File: config.mk
export PLATFORM = asap7
export DESIGN_NAME = train_phase_timer
export DESIGN_NICKNAME = d
export VERILOG_FILES = /design/src/rtl/train_ctrl_pkg.sv /design/src/rtl/tick_prescaler.sv /design/src/rtl/train_phase_timer.sv
export SDC_FILE = /design/constraint.sdc
export NUM_CORES = 1
export LEC_CHECK = 0
export BUFFER_PORTS_ARGS = -buffer_cell BUFx2_ASAP7_75t_R
export CAP_MARGIN = 40
export CORE_AREA = 1 1 9.8 10
export CORNER = BC
export CTS_BUF_LIST = BUFx8_ASAP7_75t_R
export DETAILED_ROUTE_END_ITERATION = 6
export DIE_AREA = 0 0 10.8 11
export GPL_ROUTABILITY_DRIVEN = 0
export MAX_ROUTING_LAYER = M5
export PLACE_DENSITY = 0.65
export SYNTH_ARGS = -nofsm -noshare
export SYNTH_HDL_FRONTEND = slang
export SYNTH_SLANG_ARGS = --single-unit
File: constraint.sdc
# times in ps, capacitances in fF
create_clock -name clk -period 348 [get_ports clk]
set_clock_uncertainty 10 [all_clocks]
set_input_delay 17.4 -clock clk [delete_from_list [all_inputs] [get_ports clk]]
set_output_delay 17.4 -clock clk [all_outputs]
set_load 0.5 [all_outputs]
File: src/rtl/train_ctrl_pkg.sv
// Shared constants and types for the train controller phase timer.
// Holds the default widths, the prescaler divide and the timer FSM encoding.
package train_ctrl_pkg;

    localparam int TIME_W       = 19;
    localparam int STATE_W      = 4;
    localparam int PRESCALE_DIV = 50000;

    typedef enum logic [1:0] {
        IDLE,
        LOAD,
        RUN,
        EXPIRED
    } timer_state_t;

endpackage

File: src/rtl/tick_prescaler.sv
// Free-running divider that makes a one-clk tick every DIV cycles.
// Ports: clk, rst_n (async low), clr (restart phase), tick_out (strobe).
module tick_prescaler #(
    parameter int DIV = 50000
) (
    input  logic clk,
    input  logic rst_n,
    input  logic clr,
    output logic tick_out
);

    localparam int CW = (DIV > 2) ? $clog2(DIV) : 1;

    logic [CW-1:0] cnt;
    logic          wrap;

    assign wrap     = (cnt == CW'(DIV - 1));
    // Suppressed during clr so a restart never inherits a stale tick.
    assign tick_out = wrap && !clr;

    always_ff @(posedge clk or negedge rst_n) begin
        if (!rst_n) begin
            cnt <= '0;
        end else if (clr || wrap) begin
            cnt <= '0;
        end else begin
            cnt <= cnt + CW'(1);
        end
    end

endmodule

File: src/rtl/train_phase_timer.sv
// Phase down-counter: reloads on every controller state change, counts the
// selected duration down on ticks and pulses done for one cycle on expiry.
// Ports: clk, rst_n (async low), tin (duration, 0 = untimed), present_state,
// tick (count enable), count (remaining), busy (timed phase running),
// done (expiry pulse). Option macro: TIMER_PRESCALE_EN replaces the tick
// port with an internal PRESCALE_DIV divider restarted on every load.
module train_phase_timer #(
    parameter int TIME_W       = train_ctrl_pkg::TIME_W,
    parameter int STATE_W      = train_ctrl_pkg::STATE_W,
    parameter int PRESCALE_DIV = train_ctrl_pkg::PRESCALE_DIV
) (
    input  logic               clk,
    input  logic               rst_n,
    input  logic [TIME_W-1:0]  tin,
    input  logic [STATE_W-1:0] present_state,
    input  logic               tick,
    output logic [TIME_W-1:0]  count,
    output logic               busy,
    output logic               done
);

    import train_ctrl_pkg::*;

    timer_state_t       state;
    logic [STATE_W-1:0] prev_state;
    logic               chg;
    logic               tick_en;

    assign chg = (present_state != prev_state);

`ifdef TIMER_PRESCALE_EN
    logic unused_tick;
    assign unused_tick = tick;

    tick_prescaler #(
        .DIV(PRESCALE_DIV)
    ) u_prescaler (
        .clk     (clk),
        .rst_n   (rst_n),
        .clr     (state == LOAD),
        .tick_out(tick_en)
    );
`else
    localparam int unused_div = PRESCALE_DIV;
    assign tick_en = tick;
`endif

    always_ff @(posedge clk or negedge rst_n) begin
        if (!rst_n) begin
            state      <= IDLE;
            prev_state <= '0;
            count      <= '0;
            busy       <= 1'b0;
            done       <= 1'b0;
        end else begin
            prev_state <= present_state;
            done       <= 1'b0;
            unique case (state)
                IDLE: begin
                    if (chg) state <= LOAD;
                end
                // The selector output is valid one cycle after the change,
                // so tin is sampled here rather than in IDLE.
                LOAD: begin
                    if (chg) begin
                        busy  <= 1'b0;
                        state <= LOAD;
                    end else if (tin == '0) begin
                        count <= '0;
                        busy  <= 1'b0;
                        state <= IDLE;
                    end else begin
                        count <= tin;
                        busy  <= 1'b1;
                        state <= RUN;
                    end
                end
                // A state change beats a coincident final tick.
                RUN: begin
                    if (chg) begin
                        busy  <= 1'b0;
                        state <= LOAD;
                    end else if (tick_en && count != '0) begin
                        if (count == TIME_W'(1)) begin
                            count <= '0;
                            busy  <= 1'b0;
                            done  <= 1'b1;
                            state <= EXPIRED;
                        end else begin
                            count <= count - TIME_W'(1);
                        end
                    end
                end
                EXPIRED: begin
                    state <= chg ? LOAD : IDLE;
                end
                default: state <= IDLE;
            endcase
        end
    end

endmodule

==> metrics.txt, run 1 <==
Root Driver BUFx8; final net count 318; H-tree depth 1; Yosys top cell area share 37.2%; RSZ-0062 raised after global routing false; average cell area after synthesis 0.137 sq um; worst rel slew slack 68.1%; CP Capture Type flop; First DRT Iteration DRCs 71; most common cell in the synthesized netlist INVx1; GRT busiest layer M2; CTS Buf Count 3; grt M4 use 1.19%; number of placement rows 33; CP startpoint kind flop; Post-Route WL 633 um; Final Max Slew Viols 0; Remaining DRCs 0; Final Instance Count excl. Fillers 357; DR vias 2340; Top delay family on crit path simple AND/OR/NAND/NOR gates; crit path DAT 274 ps; global-route wire length before repair 1040 um; Top Ports 47; Final Cell Area 35.0 sq um; Crit path required time 361 ps; CTS Buffer Depth 2; share of post-route cells with drive strength above 1 37.1%; Yosys warning total 1; DR WL/cell 1.77 um; synthesized flop and latch total 27; Mapped Area 27.5 sq um; HPWL after DPL 465 um; CP Max Fanout 19; Final Hold Viols 0; area grow syn2layout 27.3%; drt first pass iters 4; Starting Density 35.3%; sequential share of the synthesized area 37.2%; Hold Path Stages 3; status finished, final reports clean; clock insertion delay at the later pin of the skew report 35 ps; P_leak 17.0 nW; Post-DP Area 32.7 sq um; Unique masters post-synth 39; vias in the first global route 2214; Core Region 77.9 sq um; CP Cell Sequence XOR2x2, AND4x1, NAND2x1, NAND2x2, OA211x2; Max VDD drop 2.75 mV; Highest Clock Rate 3830 MHz; Crit path largest cell delay 57 ps; CP max stage cell NAND2x2; port bufs 46; gr ovfl total 0; synth top area cells DFFASRHQNx1 (37%), INVx1 (5.7%), AOI22x1 (5.3%); Antenna diodes 0; Crit path depth 5; Sink Count 27; largest net degree at the start of global routing 28; die area 119 sq um; Detail Route Antenna Nets 0; Die W 10.8 um; critical path class flop to flop; commonest cells in the netlist INVx1 (36), DFFASRHQNx1 (27), AND3x1 (15); post-DR vias/cell 6.55; endpoints failing setup 0; MaxCap Viol Count 0; CTS tree done; Post-Place Cells 329; Tmin final 261 ps; ys flop type DFFASRHQNx1; Post-Route Utilization 44.9%; worst reg-to-reg path cell count 5; Buf/Inv on CP 0; Clock transition at path regs 14 ps; GRT Overall Usage 8.77%; period utilization 75.1%; fraction of registers with async set/reset 100%; Worst-Margin Slew 102 ps; GR Util M2 15.5%; minimum hold slack 0.127 ps; leading area contributor after synthesis DFFASRHQNx1; Hold Path Class input pin to flop; Pwr per Cell Area 12900 nW/um^2; Setup Fix Bufs, Post-CTS 0; setup TNS 0 ps; Syn Inst Count 201; M3 Resource Use GR 13.5%; Chip Height 11 um
==> state kept, by name, summed over array words and instances (netlist names) <==
signal	count
prev_state	4
busy	1
done	1
count	19
state	2
==> timing repair <==
| action | 4_1_cts | 5_1_grt |
|---|---|---|
| hold endpoints to repair | 42 | 0 |
| gates resized for setup | 0 | 0 |
| hold buffers | 24 | 0 |
==> logic make-up after synthesis <==
kind of cell | Yosys count | synth area share [%]
and+or+nand+nor | 59 | 21.7
buffers and inverters | 49 | 11.1
DFF | 27 | 37.2
AOI/OAI and AO/OA | 57 | 25.1
xor gates and xnor gates | 8 | 4.72
other | 1 | 0.159
==> layout make-up <==
cell class / instances / area, sq um
clock buffers: 3 / 0.525
clock inverters: 1 / 0.0583
fillers: 433 / 43.0
inverters: 37 / 1.63
multi-input cells: 124 / 14.2
flip-flops and latches: 27 / 10.2
well taps: 66 / 1.92
tie cells: 27 / 1.18
repair buffers: 72 / 5.28
==> final timing paths <==
| check | to | slack (ps) | startpoint |
|---|---|---|---|
| worst max-delay path | count[0] | 87 | prev_state[3] |
| worst min-delay path | prev_state[3] | 0.1 | present_state[3] |
| worst max register to register | count[0] | 87 | prev_state[3] |
| worst min register to register | count[7] | 32 | count[7] |
| max in group asynchronous | count[15] | 302 | rst_n |
| min in group asynchronous | prev_state[2] | 5 | rst_n |
==> worst register-to-register path: stages, from the launching register on <==
cell and delay (ps):
DFFASRHQNx1 49, XOR2x2 28, AND4x1 31, NAND2x1 36, NAND2x2 62, OA211x2 33
==> metal layers <==
layer | routed length, um | vias up
M7 | 0 | -
M6 | 0 | 0
M5 | 32 | 0
M4 | 44 | 35
M3 | 312 | 143
M2 | 243 | 1285
M1 | - | 877
==> through the flow <==
| stage | power [W] | setup slack, ps |
|---|---|---|
| 2_1_floorplan | 0.000311 | 122 |
| 3_3_place_gp | 0.000369 | 95.1 |
| 3_5_place_dp | 0.000370 | 91.8 |
| 4_1_cts | 0.000453 | 90.8 |
| 5_1_grt | 0.000469 | 80.8 |
| 6_report | 0.000450 | 86.7 |
==> placed cells by master (no fill, tap or decap), types with 3 or more instances in the layout <==
cell type    count
BUFx2           70
INVx1           36
DFFASRHQNx1     27
TIEHIx1         27
AND3x1          15
AO21x1          13
AO32x1          12
AOI22x1         10
AND2x2           8
NAND2x1          7
AND4x1           6
AND4x2           5
OR4x1            5
XOR2x2           4
OA21x2           4
AO22x1           4
XNOR2x2          3
OAI21x1          3
BUFx8            3
==> power by group <==
| group | switching, W | internal (W) | leakage, nW | total [W] |
|---|---|---|---|---|
| Combinational | 0.0000725 | 0.0000890 | 13.3 | 0.000162 |
| Sequential | 0.0000525 | 0.000158 | 3.20 | 0.000211 |
| Clock | 0.0000371 | 0.0000403 | 0.489 | 0.0000774 |
Note: power is estimated with default switching activity, not from simulation.
==> inputs of run 2 (changes only) <==
clock period = 270 ps   (was 348 ps; I/O delays follow)
==> metrics.txt, run 2 (synthesis results as in run 1) <==
Top Ports 47 (unchanged); Sequential Power Share 44.5% (-2.4 points); Final Max Slew Viols 0 (unchanged); most frequent cells in the layout BUFx2 (77), INVx1 (37), DFFASRHQNx1 (27), TIEHIx1 (27), AND3x1 (15); port bufs 46 (unchanged); Post-Route WL 635 um (+0.32%); final net count 330 (+3.8%); CP Capture Type flop; endpoints failing setup 0 (unchanged); CP startpoint kind flop; Internal 0.000379 W (+32%); most common cell after layout, fill and taps aside BUFx2; Clock transition at path regs 16 ps (about the same); CTS Buffer Depth 2 (unchanged); MaxCap Viol Count 0 (unchanged); Crit path largest cell delay 47 ps (-11 ps); drt first pass iters 4 (unchanged); crit path DAT 251 ps (-23 ps); Sink Count 27 (unchanged); Chip Height 11 um (unchanged); DR vias 2369 (+1.2%); Starting Density 35.3% (unchanged); status finished, final reports clean; CTS Buf Count 3 (unchanged); Pwr per Cell Area 16400 nW/um^2 (+28%); GRT Overall Usage 8.82% (+0.058 points); die area 119 sq um (unchanged); vias in the first global route 2296 (+3.7%); Buf/Inv on CP 1 (+1); # resized after CTS 0 (unchanged); Final Hold Viols 0 (unchanged); period utilization 88.8% (+14 points); Setup Fix Bufs, Post-CTS 0 (unchanged); most flop-heavy register count; number of placement rows 33 (unchanged); RSZ-0062 raised after global routing false; post-DR vias/cell 6.42 (-2.1%); number of flip-flops in the largest register 19 (unchanged); Comb pwr share 38.7% (+2.8 points); global-route wire length before repair 1040 um (+0.29%); setup ws final 30.2 ps (-56.5 ps); Die W 10.8 um (unchanged); CTS tree done; Top delay family on crit path simple AND/OR/NAND/NOR gates; Max VDD drop 3.92 mV (+43%); sw frac 35.9% (-0.18 points); CP Max Fanout 17 (-2); HPWL after DPL 469 um (+0.90%); most used cell, CP OR4x1; Core Region 77.9 sq um (unchanged); CTS Hold Bufs 31 (+29%); share of post-route cells with drive strength above 1 39.3% (+2.2 points); switching power 0.000212 W (+31%); setup TNS 0 ps (unchanged); largest net degree at the start of global routing 28 (unchanged); Remaining DRCs 0 (unchanged); CP max stage cell DFFASRHQNx1; P_leak 17.8 nW (+4.4%); clock insertion delay at the later pin of the skew report 36 ps (about the same); critical path class flop to flop; CP Cell Sequence XNOR2x2, OR4x1, OR4x1, BUFx3, AO22x1, AOI22x1; H-tree depth 1 (unchanged); Tmin final 240 ps (-21.5 ps); dpl ws 36.5 ps (-55.2 ps); Largest regs count x19, prev_state x4, state x2; Highest Clock Rate 4170 MHz (+9.0%); gr ovfl total 0 (unchanged); DR WL/cell 1.72 um (-2.9%); area grow syn2layout 30.7%; worst rel slew slack 72.6% (+4.5 points); clock share of power 16.8% (-0.4 points); Worst-Margin Slew 87.6 ps (-14.3 ps); First DRT Iteration DRCs 97 (+37%); Root Driver BUFx8; Crit path required time 281 ps (-80 ps); Antenna diodes 0 (unchanged); Detail Route Antenna Nets 0 (unchanged); Hold Path Class input pin to asynchronous set/reset pin
run 2: cell types whose count changed in the layout (fill, tap and decap cells not counted), sizes merged:
cell | previous run | this run
BUF | 75 | 87
run 2: power by group through the flow:
| stage | Combinational, W | Clock (W) | Sequential [W] |
|---|---|---|---|
| 2_1_floorplan | 0.000144 | 0 | 0.000257 |
| 3_3_place_gp | 0.000220 | 0 | 0.000266 |
| 3_5_place_dp | 0.000220 | 0 | 0.000266 |
| 4_1_cts | 0.000231 | 0.0000994 | 0.000263 |
| 5_1_grt | 0.000242 | 0.000104 | 0.000266 |
| 6_report | 0.000229 | 0.0000990 | 0.000263 |
run 2: stage by stage:
stage / power, W / cells / util [%] / cell area (sq um) / hold slack, ps
3_3_place_gp: 0.000486 / 334 / 42.5 / 33.1 / 8.09
3_5_place_dp: 0.000486 / 334 / 42.5 / 33.1 / 8.25
6_report: 0.000590 / 369 / 46.1 / 35.9 / 0.577
5_1_grt: 0.000612 / 369 / 46.1 / 35.9 / 3.79
2_1_floorplan: 0.000401 / 227 / - / 28.6 / -13.4
4_1_cts: 0.000593 / 369 / 46.1 / 35.9 / 2.47
run 2: layout make-up:
class | count | area (sq um)
sequential | 27 | 10.2
inverter | 37 | 1.63
timing repair buffer | 84 | 6.23
clock inverter | 1 | 0.0437
multi-input combinational | 124 | 14.2
tap | 66 | 1.92
tie | 27 | 1.18
clock buffer | 3 | 0.525
fill | 431 | 42.0
run 2: worst paths after layout:
| path | startpoint | cells past startpoint | to | slack [ps] |
|---|---|---|---|---|
| worst max-delay path | prev_state[0] | 6 | count[16] | 30 |
| worst min-delay path | rst_n | 3 | prev_state[2] | 0.6 |
| worst max register to register | prev_state[0] | 6 | count[16] | 30 |
| worst min register to register | count[7] | 1 | count[7] | 32 |
| max in group asynchronous | rst_n | 3 | count[12] | 226 |
| min in group clk | tin[9] | 4 | count[9] | 2 |
run 2: routing by layer:
| metal | vias up | wire length, um | global-route usage [%] |
|---|---|---|---|
| M7 | - | 0 | - |
| M6 | 0 | 0 | - |
| M5 | 0 | 32 | 2.59 |
| M4 | 42 | 49 | 1.23 |
| M3 | 149 | 317 | 13.6 |
| M2 | 1277 | 236 | 15.6 |
| M1 | 901 | - | - |
run 2: tightest hold or removal path, delay by kind of cell:
kind | cells | cell delay, ps
buffers and inverters | 3 | 61
==> inputs of run 3 (changes only) <==
CAP_MARGIN = 10   (was 40)
CORE_AREA = 1.2 1.2 10 10.2   (was 1 1 9.8 10)
DIE_AREA = 0 0 11.2 11.4   (was 0 0 10.8 11)
PLACE_DENSITY = not set   (was 0.65)
PLACE_DENSITY_LB_ADDON = 0.05   (was not set)
==> metrics.txt, run 3 (synthesis results as in run 1) <==
status finished, final reports clean; Clock transition at path regs 15 ps (about the same); M2 wire length 333 um (+41%); Final Instance Count excl. Fillers 367 (-0.54%); MaxCap Viol Count 0 (unchanged); worst reg-to-reg path cell count 6 (unchanged); Total Power 0.000604 W (+2.3%); Pwr per Cell Area 16800 nW/um^2 (+2.3%); CP Max Fanout 17 (unchanged); port bufs 46 (unchanged); Remaining DRCs 0 (unchanged); post-DR vias/cell 6.60 (+2.9%); Top delay family on crit path simple AND/OR/NAND/NOR gates; most frequent cells in the layout BUFx2 (77), INVx1 (36), DFFASRHQNx1 (27), TIEHIx1 (27), AND3x1 (15); GRT Overall Usage 9.15% (+0.33 points); Hold Path Stages 4; critical path class flop to flop; Root Driver BUFx8; share of post-route cells with drive strength above 1 39.6% (+0.33 points); number of flip-flops in the largest register 19 (unchanged); Top Ports 47 (unchanged); Final Cell Area 35.9 sq um (about the same); crit path DAT 254 ps (+4 ps); Setup Fix Bufs, Post-CTS 0 (unchanged); CTS Buf Count 3 (unchanged); end point of the worst hold path count[9]; Sink Count 27 (unchanged); M3 routed WL 327 um (+3.2%); First DRT Iteration DRCs 40 (-59%); WL M4 50 um (+2.0%); Crit path largest cell delay 54 ps (+7 ps); Chip Height 11.4 um (+3.6%); CP max stage cell DFFASRHQNx1; Buf/Inv on CP 1 (unchanged); gr ovfl total 0 (unchanged); CP startpoint kind flop; Tmin final 241 ps (+1.53 ps); RR Endpoint count[0]; CTS tree done; worst rel slew slack 69.8% (-2.8 points); Core Region 75.6 sq um (-3.0%); Worst-Margin Slew 96.5 ps (+8.92 ps); HPWL after DPL 526 um (+12%); die area 128 sq um (+7.5%); Detail Route Antenna Nets 0 (unchanged); # resized after CTS 0 (unchanged); H-tree depth 1 (unchanged); Post-Route WL 734 um (+16%); CTS Hold Bufs 31 (unchanged); multi-input logic area 14.2 sq um (unchanged); min-delay src tin[9]; P_leak 17.8 nW (+0.11%); r2r setup slk 29 ps (-2 ps); RSZ-0062 raised after global routing false; Die W 11.2 um (+3.7%); most common cell after layout, fill and taps aside BUFx2; Starting Density 36.4% (+1.1 points); CTS Buffer Depth 2 (unchanged); area grow syn2layout 30.7% (about the same); layout filler cell count 431 (unchanged); most flop-heavy register count; DR vias 2424 (+2.3%); Final Max Slew Viols 0 (unchanged); Max VDD drop 3.91 mV (-0.24%); CP Cell Sequence AND4x2, AND5x2, OR4x1, BUFx3, OR2x4, OA211x2; period utilization 89.4% (+0.57 points); Hold Path Class input pin to flop; Highest Clock Rate 4140 MHz (-0.63%); Post-DP Area 33.0 sq um (-0.18%); global-route wire length before repair 1170 um (+12%); clock insertion delay at the later pin of the skew report 37 ps (about the same); Post-Place Cells 332 (-0.60%); drt first pass iters 3 (-1); vias in the first global route 2288 (-0.35%); Reg area 10.2 sq um (unchanged); endpoints failing setup 0 (unchanged); Antenna diodes 0 (unchanged); Crit path required time 283 ps (+2 ps); worst reg2reg path startpoint count[8]; setup TNS 0 ps (unchanged); DR WL/cell 2.00 um (+16%); number of placement rows 32 (-3.0%); Final Hold Viols 0 (unchanged); CP Capture Type flop; final net count 330 (unchanged); largest net degree at the start of global routing 28 (unchanged); Largest regs count x19, prev_state x4, state x2
run 3: layer usage:
layer  track usage (%)  part of all wire (%)  vias to the layer above
M4                1.77                   6.8                       24
M5                1.77                   3.1                        0
M1                   -                     -                      902
M7                   -                     0                        -
M2                18.3                    45                     1369
M6                   -                     0                        0
M3                12.7                    45                      129
run 3: layout make-up:
cell class	count	area share [%]
tie	27	3.29
timing repair buffer	84	17.3
clock buffer	3	1.46
sequential	27	28.5
multi-input combinational	124	39.4
clock inverter	1	0.244
tap	64	5.20
inverter	37	4.55
run 3: worst max path at each step:
stage,cells past startpoint,start,to,slack [ps]
6_report,6,count[8],count[0],29
5_1_grt,6,prev_state[0],count[15],25
2_1_floorplan,8,count[0],count[1],44
3_3_place_gp,6,prev_state[0],count[16],35
3_5_place_dp,6,count[8],count[0],32
4_1_cts,6,count[8],count[0],30
run 3: tightest hold or removal path: stages:
cell and delay [ps]:
BUFx2 12, INVx1 5, AO32x1 15, AOI211x1 13
run 3: per-stage QoR:
step                hold slack (ps)  worst slack [ps]  util, %
global route                   1.72              25.1     47.5
CTS                           0.320              30.4     47.5
finish                        0.337              28.7     47.5
detailed placement             8.26              32.3     43.7
floorplan                     -13.4              43.9        -
global placement               8.20              35.3     43.7
run 3: report_power, final:
group	internal [W]	total (W)	leakage, nW	switching, W
logic	0.000126	0.000235	14.1	0.000110
clock network	0.0000531	0.000108	0.522	0.0000545
registers	0.000204	0.000261	3.20	0.0000572
total	0.000383	0.000604	17.8	0.000221
